==> config.mk <==
export PLATFORM = asap7
export DESIGN_NAME = inst_mem_arbiter
export DESIGN_NICKNAME = d
export VERILOG_FILES = /design/src/rtl/inst_mem_arbiter.sv
export SDC_FILE = /design/constraint.sdc
export NUM_CORES = 1
export LEC_CHECK = 0
export BUFFER_PORTS_ARGS = -buffer_cell BUFx2_ASAP7_75t_R
export CORE_UTILIZATION = 51
export CORNER = BC
export DETAILED_ROUTE_END_ITERATION = 10
export PLACE_DENSITY = 0.83
export SETUP_SLACK_MARGIN = 40.0
export SYNTH_ARGS = -nofsm -noshare
export SYNTH_HDL_FRONTEND = slang
export SYNTH_SLANG_ARGS = --single-unit
==> constraint.sdc <==
# times in ps, capacitances in fF
create_clock -name clk -period 230 [get_ports clk]
set_input_delay 34.5 -clock clk [delete_from_list [all_inputs] [get_ports clk]]
set_output_delay 34.5 -clock clk [all_outputs]
set_load 10 [all_outputs]
==> src/rtl/inst_mem_arbiter.sv <==
// Instruction-memory arbiter: IF-stage fetch port vs. loader/debug burst port.
// Build option: define ARB_ROUND_ROBIN_EN to alternate priority between loader and fetch on contention.
module inst_mem_arbiter #(
  parameter int ADDR_W    = 32,
  parameter int DATA_W    = 32,
  parameter int BURST_MAX = 16
) (
  input  logic              clk,
  input  logic              rst,
  // fetch port
  input  logic              if_req,
  input  logic [ADDR_W-1:0] if_addr,
  output logic [DATA_W-1:0] if_inst,
  output logic              if_valid,
  output logic              stall_req,
  // loader port
  input  logic              ld_req,
  input  logic              ld_we,
  input  logic [ADDR_W-1:0] ld_addr,
  input  logic [4:0]        ld_len,
  input  logic [DATA_W-1:0] ld_wdata,
  output logic              ld_ready,
  output logic [DATA_W-1:0] ld_rdata,
  output logic              ld_rvalid,
  output logic              ld_done,
  // memory port
  output logic              mem_ce,
  output logic              mem_we,
  output logic [ADDR_W-1:0] mem_addr,
  output logic [DATA_W-1:0] mem_wdata,
  input  logic [DATA_W-1:0] mem_rdata
);

  localparam int CNT_W = $clog2(BURST_MAX + 1);

  typedef enum logic [1:0] {
    IDLE  = 2'd0,
    FETCH = 2'd1,
    BURST = 2'd2
  } state_e;

  state_e              state_q;
  logic [ADDR_W-1:0]   addr_q;
  logic [ADDR_W-1:0]   addr_d;
  logic                we_q;
  logic [CNT_W-1:0]    cnt_q;
  logic [CNT_W-1:0]    cnt_d;
  logic [DATA_W-1:0]   if_inst_q;
  logic                if_valid_q;
  logic [DATA_W-1:0]   ld_rdata_q;
  logic                ld_rvalid_q;
  logic                ld_done_q;

  logic in_burst;
  logic beat;
  logic last_beat;
  logic grant_ld;
  logic grant_if;

  // Zero-length requests become single beats; oversize requests are clamped.
  function automatic logic [CNT_W-1:0] clamp_len(input logic [4:0] len);
    if (len == 5'd0) return CNT_W'(1);
    if (32'(len) > 32'(BURST_MAX)) return CNT_W'(BURST_MAX);
    return CNT_W'(len);
  endfunction

  assign in_burst  = (state_q == BURST);
  assign beat      = in_burst && ld_req;
  assign last_beat = beat && (cnt_q == CNT_W'(1));

`ifdef ARB_ROUND_ROBIN_EN
  logic last_ld_q;
  // On contention the port that did not win last time gets the memory.
  assign grant_ld = !in_burst && ld_req && !(if_req && last_ld_q);
`else
  assign grant_ld = !in_burst && ld_req;
`endif
  assign grant_if = !in_burst && if_req && !grant_ld;

  always_comb begin
    addr_d = addr_q + ADDR_W'(4);
    cnt_d  = cnt_q - CNT_W'(1);
  end

  always_ff @(posedge clk) begin
    if (rst) begin
      state_q     <= IDLE;
      addr_q      <= '0;
      we_q        <= 1'b0;
      cnt_q       <= '0;
      if_inst_q   <= '0;
      if_valid_q  <= 1'b0;
      ld_rdata_q  <= '0;
      ld_rvalid_q <= 1'b0;
      ld_done_q   <= 1'b0;
`ifdef ARB_ROUND_ROBIN_EN
      last_ld_q   <= 1'b0;
`endif
    end else begin
      if_valid_q  <= grant_if;
      ld_rvalid_q <= beat && !we_q;
      ld_done_q   <= last_beat;
      if (grant_if)
        if_inst_q <= mem_rdata;
      if (beat && !we_q)
        ld_rdata_q <= mem_rdata;
`ifdef ARB_ROUND_ROBIN_EN
      if (grant_if)
        last_ld_q <= 1'b0;
      else if (last_beat)
        last_ld_q <= 1'b1;
`endif
      case (state_q)
        IDLE, FETCH: begin
          if (grant_ld) begin
            state_q <= BURST;
            addr_q  <= ld_addr;
            we_q    <= ld_we;
            cnt_q   <= clamp_len(ld_len);
          end else if (grant_if) begin
            state_q <= FETCH;
          end else begin
            state_q <= IDLE;
          end
        end
        BURST: begin
          // A cycle without ld_req is a pause and leaves the counters alone.
          if (beat) begin
            addr_q <= addr_d;
            cnt_q  <= cnt_d;
            if (last_beat)
              state_q <= IDLE;
          end
        end
        default: state_q <= IDLE;
      endcase
    end
  end

  assign mem_ce    = !rst && (grant_if || beat);
  assign mem_we    = !rst && beat && we_q;
  assign mem_addr  = in_burst ? addr_q : if_addr;
  assign mem_wdata = ld_wdata;
  assign ld_ready  = !rst && in_burst;
  assign stall_req = !rst && if_req && !grant_if;

  assign if_inst   = if_inst_q;
  assign if_valid  = if_valid_q;
  assign ld_rdata  = ld_rdata_q;
  assign ld_rvalid = ld_rvalid_q;
  assign ld_done   = ld_done_q;

endmodule

==> key figures, run 1 <==
Routing
  – Drt initial violations: 250
  – Post-route DRC: 0
  – Drt via density: 7.55
  – Drt wl/cell: 2.27 um
  – Drt total wl: 2.50 mm
  – Routed Antenna Nets: 0
  – First-pass DRT Iterations: 4
  – Via count: 8316

Power
  – Clock Power Share: 20.0%
  – Power per cell area: 16000 mW/mm^2
  – Leak: 78.1 nW
  – Peak VDD IR: 5220 uV
  – Psw: 0.000714 W
  – Combinational Power Share: 37.6%
  – Sequential Power Share: 42.5%
  – Sw frac: 37.2%
  – P_int: 0.00121 W

Global routing
  – Number of global-route vias before repair: 7363
  – GRT Residual Overflow: 0
  – First-pass GRT wire length: 3.62 mm
  – Largest net degree at the start of global routing: 67
  – Total GRT Usage: 12.0%

Worst setup path
  – Crit-path cells: INVx3 > BUFx6f > AO211x2 > NOR2x1 > AO21x2 > BUFx6f
  – Crit Path Max Fanout: 4
  – Required time of the critical path: 196 ps
  – Crit Path Class: register to output pin
  – Crit-path slowest cell: DFFHQNx1
  – CP Buf/Inv Count: 3
  – Type of origin of the critical path: register
  – CP delay by family, top: compound AO/OA/AOI/OAI gates
  – Reg2reg setup slack: 16 ps
  – CP Capture Type: output pin
  – CP max stage delay: 47 ps
  – Most common cell on crit path: BUFx6f
  – Arrival time worst endpoint: 206 ps

Clock tree
  – Clock sinks: 107
  – CTS tree: done
  – Worst skew pair latency: 51 ps
  – Worst-path clk slew: 25 ps
  – H-tree levels: 3
  – CTS Buf Count: 9
  – Clock Tree Buf Depth: 2
  – CTS Root Cell: BUFx4

Synth
  – Distinct cells, synth: 35
  – Syn avg cell area: 0.118 um^2
  – Cell Area, Synth: 90.2 um^2
  – Sequential-to-total area share from yosys stat: 34.6%
  – Syn_nets: 904
  – Synthesized flop and latch total: 107
  – Cells after synthesis: 766
  – YS warnings: 1

Floorplanning
  – Die Y: 15.3 um
  – Core area: 171 um^2
  – Die X-Extent: 15.3 um
  – Cell row count: 48
  – Ports: 273
  – Initial Util: 52.6%
  – Die Footprint: 234 um^2

Finish
  – Final Core Density: 69.8%
  – Area Overhead vs Synth: 32.8%
  – FF+latch area: 31.3 um^2
  – Most common cell after layout, fill and taps aside: BUFx2
  – Inserted Diodes: 0
  – Most frequent cells in the layout: BUFx2 (202), INVx1 (111), DFFHQNx1 (103), OA211x2 (82), NAND2x1 (66)
  – Multi-input logic area: 48.2 um^2
  – Layout cell share with drive strength beyond 1: 52.3%
  – Final net count: 1139
  – Filler cell count: 823
  – Non-filler cells, final: 1101

STA
  – Final Hold Viols: 0
  – Fmax: 4.16 GHz
  – Hold_ws: 2.43 ps
  – Fin worst setup slack: -10.4 ps
  – # setup viols final: 25
  – Slew Limit Fails: 0
  – Slew headroom: 69.6%
  – Final Cycle Share: 105%
  – TNS Setup: -115 ps
  – Minimum clock period after layout: 240 ps
  – RSZ-0062 raised after global routing: yes
  – Slew @ Worst Pin: 97.2 ps
  – Setup Skew: 4.18 ps

Status
  – Failing checks: setup timing
  – Status: complete, but fails checks

Place
  – Routability cong.: 0.571
  – Post-DP HPWL: 1.61 mm
  – Placement Setup Slack: 19.9 ps
  – Placed cell count: 1000
  – Buffers on Ports: 208

Min path
  – HP Class: input pin to register

Job
  – Max_cap viols: 0
==> worst register-to-register path, delay by kind of cell (launching register included) <==
kind	cells	stage delay [ps]
buf+inv	5	72
simple gates	2	62
flops	1	54
compound gates	1	20
==> metal layers <==
| layer | wire (um) | track usage [%] | vias up |
|---|---|---|---|
| M7 | 0 | 0 | - |
| M6 | 1 | 0.221 | 0 |
| M5 | 154 | 5.37 | 16 |
| M4 | 324 | 3.63 | 192 |
| M3 | 1180 | 23.3 | 679 |
| M2 | 843 | 26.5 | 4311 |
| M1 | - | - | 3118 |
==> path summary, 6_finish.rpt <==
path / startpoint / end / cells past startpoint
max: state_q[1] / mem_ce / 6
max reg2reg: state_q[0] / ld_rdata[22] / 8
min: mem_rdata[18] / if_inst[18] / 2
min reg2reg: we_q / ld_rvalid / 1
==> cells in the mapped netlist <==
master    count  share of area (%)
INVx1       114                5.5
DFFHQNx1    107                 35
BUFx2        94                7.6
OA211x2      82                 11
NAND2x1      72                7.0
AO21x1       54                5.2
AND3x1       43                4.2
OA21x2       25                2.8
NOR2x1       21                2.0
OR3x1        19                1.8
OR4x1        18                2.0
AND4x1       17                1.9
OR5x1        17                2.2
AO32x1       16                2.1
AOI21x1       9                1.2
NOR3x1        8                1.4
OAI21x1       8                1.0
OR2x2         8               0.78
AO211x2       5                1.3
AND2x2        4               0.39
AO221x1       4               0.65
OA31x2        4               0.97
BUFx3         3               0.29
AO22x1        2               0.29
OAI22x1       2               0.32
AND4x2        1               0.13
AND5x1        1               0.13
AO221x2       1               0.18
AO222x2       1               0.19
AOI211x1      1               0.19
AOI221x1      1               0.23
AOI22x1       1               0.16
BUFx6f        1               0.16
NAND3x1       1               0.18
XNOR2x2       1               0.18
==> kinds of logic after synthesis <==
family          share of synthesized area [%]
simple gates                             24.2
compound gates                           27.4
buf+inv                                  13.6
flops                                    34.6
xor+xnor                                0.178
==> what timing repair did <==
action / 4_1_cts / 5_1_grt
endpoints found under the setup margin: 93 / 119
gates resized for setup: 119 / 63
setup buffers: 20 / 21
gates cloned: 7 / 10
hold buffers: 1 / 27
hold endpoints to repair: 1 / 46
pin swaps: 11 / 21
==> per-stage QoR <==
| step | cell area [um^2] | total power, W |
|---|---|---|
| 2_1_floorplan | 91.0 | 0.00136 |
| 3_3_place_gp | 104 | 0.00144 |
| 3_5_place_dp | 104 | 0.00145 |
| 4_1_cts | 113 | 0.00186 |
| 5_1_grt | 120 | 0.00196 |
| 6_report | 120 | 0.00192 |
==> sequential cells by signal (all words and copies together), names as in the netlist <==
name / flops
addr_q: 32
cnt_q: 5
if_inst: 32
if_valid: 1
ld_done: 1
ld_rdata: 32
ld_rvalid: 1
state_q: 2
we_q: 1
==> power groups by stage <==
stage | clock [W] | sequential, W | combinational (W)
after floorplan | 0 | 0.000836 | 0.000528
after global placement | 0 | 0.000842 | 0.000601
after detailed placement | 0 | 0.000842 | 0.000604
after CTS | 0.000382 | 0.000815 | 0.000663
after global routing | 0.000401 | 0.000820 | 0.000741
final | 0.000384 | 0.000816 | 0.000722
==> final cells by class <==
class	count	share of cell area (%)
multi-input combinational	449	40.3
tap	96	2.34
timing repair buffer	320	25.2
sequential	107	26.1
clock inverter	5	0.974
inverter	114	4.21
clock buffer	10	0.828
Power figures use the tool's default switching activity.
==> inputs of run 2 (changes only) <==
--- a/config.mk
+++ b/config.mk
@@ -10,6 +10,7 @@
 export CORNER = BC
 export DETAILED_ROUTE_END_ITERATION = 10
 export PLACE_DENSITY = 0.83
+export REMOVE_ABC_BUFFERS = 1
 export SETUP_SLACK_MARGIN = 40.0
 export SYNTH_ARGS = -nofsm -noshare
 export SYNTH_HDL_FRONTEND = slang
==> key figures, run 2 (synthesis gave the netlist of run 1 again) <==
Floorplanning
  – Die X-Extent: 15.3 um (unchanged)
  – Ports: 273 (unchanged)
  – Die Y: 15.3 um (unchanged)
  – Core area: 171 um^2 (unchanged)
  – Cell row count: 48 (unchanged)
  – Die Footprint: 234 um^2 (unchanged)
  – Initial Util: 52.6% (unchanged)

Routing
  – DRT M2 WL: 802 um (-4.9%)
  – Drt via density: 7.59 (+0.51%)
  – Via count: 8085 (-2.8%)
  – WL M4: 453 um (+40%)
  – Drt total wl: 2.46 mm (-1.9%)
  – First-pass DRT Iterations: 4 (unchanged)
  – Drt initial violations: 257 (+2.8%)
  – Drt wl/cell: 2.31 um (+1.4%)
  – Post-route DRC: 0 (unchanged)
  – M3 WL: 1.04 mm (-12%)
  – Routed Antenna Nets: 0 (unchanged)

Global routing
  – Number of global-route vias before repair: 7153 (-2.9%)
  – GRT Residual Overflow: 0 (unchanged)
  – First-pass GRT wire length: 3.66 mm (+0.97%)
  – Largest net degree at the start of global routing: 61 (-9.0%)
  – Total GRT Usage: 12.3% (+0.22 points)

Min path
  – HP Class: input pin to register
  – WHS Path Cells: 2 (unchanged)
  – Worst Hold End: ld_rdata[21]
  – Worst hold start: mem_rdata[21]

Status
  – Status: complete, but fails checks
  – Failing checks: setup timing

Clock tree
  – CTS tree: done
  – Worst-path clk slew: 24 ps (about the same)
  – Clock sinks: 107 (unchanged)
  – Clock Tree Buf Depth: 2 (unchanged)
  – H-tree levels: 3 (unchanged)
  – CTS Buf Count: 9 (unchanged)
  – CTS Root Cell: BUFx4
  – Worst skew pair latency: 51 ps (about the same)

Finish
  – Inserted Diodes: 0 (unchanged)
  – Layout cell share with drive strength beyond 1: 46.5% (-5.8 points)
  – Final net count: 1102 (-3.2%)
  – Most frequent cells in the layout: BUFx2 (193), INVx1 (112), DFFHQNx1 (106), OA211x2 (82), NAND2x1 (70)
  – Non-filler cells, final: 1065 (-3.3%)
  – Area Overhead vs Synth: 26.5%
  – Most common cell after layout, fill and taps aside: BUFx2

Place
  – Post-DP HPWL: 1.70 mm (+5.2%)
  – Buffers on Ports: 208 (unchanged)
  – Placed cell count: 1004 (+0.40%)
  – Routability cong.: 0.571 (unchanged)

STA
  – Slew Limit Fails: 0 (unchanged)
  – Setup Skew: 3.79 ps (-0.385 ps)
  – RSZ-0062 raised after global routing: yes
  – # setup viols final: 32 (+28%)
  – Hold_ws: 1.91 ps (-0.526 ps)
  – Minimum clock period after layout: 242 ps (+1.38 ps)
  – Slew headroom: 80.0% (+10 points)
  – Fin worst setup slack: -11.8 ps (-1.38 ps)
  – Fmax: 4.14 GHz (-0.57%)
  – Final Hold Viols: 0 (unchanged)
  – Slew @ Worst Pin: 63.9 ps (-33.3 ps)
  – TNS Setup: -192 ps (-77.0 ps)
  – Final Cycle Share: 105% (+0.60 points)

Power
  – Power per cell area: 16600 mW/mm^2 (+3.7%)
  – Overall Power: 0.00190 W (-1.2%)
  – Peak VDD IR: 4420 uV (-15%)
  – Leak: 71.8 nW (-8.1%)

Worst setup path
  – Reg2Reg Launch Point: state_q[1]
  – Arrival time worst endpoint: 207 ps (about the same)
  – FF-to-FF path depth: 6 (-2)
  – Crit Path Class: register to output pin
  – Type of origin of the critical path: register
  – Reg2reg setup slack: 15 ps (about the same)
  – CP Capture Type: output pin
  – Required time of the critical path: 196 ps (about the same)
  – Worst r2r dst: addr_q[24]
  – Crit Path Max Fanout: 8 (+4)

Job
  – Max_cap viols: 0 (unchanged)
## run 2: cell types whose count changed in the layout (fill, tap and decap cells not counted), moves of 4 or more
cell,before,now
BUFx6f,50,42
BUFx2,202,193
AO21x1,21,54
NAND2x2,6,2
BUFx3,48,41
BUFx4f,8,3
BUFx12f,10,2
AO21x2,33,0
NAND2x1,66,70
## run 2: worst max-delay path by stage
stage	from	endpoint	slack (ps)	cells past startpoint
finish	state_q[0]	mem_addr[1]	-12	6
global placement	state_q[1]	addr_q[9]	27	5
CTS	state_q[0]	mem_addr[0]	-9	6
global route	state_q[0]	mem_addr[1]	-18	6
floorplan	state_q[1]	mem_addr[0]	-260	4
detailed placement	state_q[1]	addr_q[9]	25	5
## run 2: cell type report
type | instances | area, um^2
clock buffer | 11 | 1.22
clock inverter | 5 | 0.933
fill | 885 | 57.4
inverter | 114 | 5.02
multi-input combinational | 448 | 47.5
sequential | 107 | 31.2
tap | 96 | 2.80
timing repair buffer | 284 | 25.3
## run 2: critical path, stage by stage, from the launching register on
cell and delay (ps):
DFFHQNx1 44, BUFx10 21, NAND2x2 20, BUFx6f 21
NOR2x1 9, AO21x1 19, BUFx6f 17
## run 2: through the flow
step | worst slack, ps | utilization, % | instance area (um^2)
finish | -11.8 | 66.5 | 114
global route | -17.9 | 66.5 | 114
CTS | -8.73 | 64.6 | 111
detailed placement | 25.2 | 60.8 | 104
global placement | 27.3 | 60.8 | 104
floorplan | -260 | - | 82.9
## run 2: what timing repair did
item                                    in CTS  in global routing
cloned                                       6                  2
pin swaps                                    8                 25
endpoints found under the hold margin        1                 22
endpoints found under the setup margin      82                112
setup buffers                               13                  7
resized for setup                          100                 37
hold buffers                                 1                 16
## run 2: routing by layer
layer | share of wire (%) | global-route usage, % | up-vias
M7 | 0 | 0 | -
M6 | 1.9 | 2.29 | 2
M5 | 4.7 | 3.42 | 32
M4 | 18 | 5.92 | 147
M3 | 42 | 21.1 | 809
M2 | 33 | 28.7 | 4052
M1 | - | - | 3043
## run 2: power breakdown
group,switching (W),internal (W),leakage [nW]
logic,0.000391,0.000281,53.0
registers,0.0000479,0.000766,17.4
clock network,0.000264,0.000148,1.37
total,0.000703,0.00120,71.8
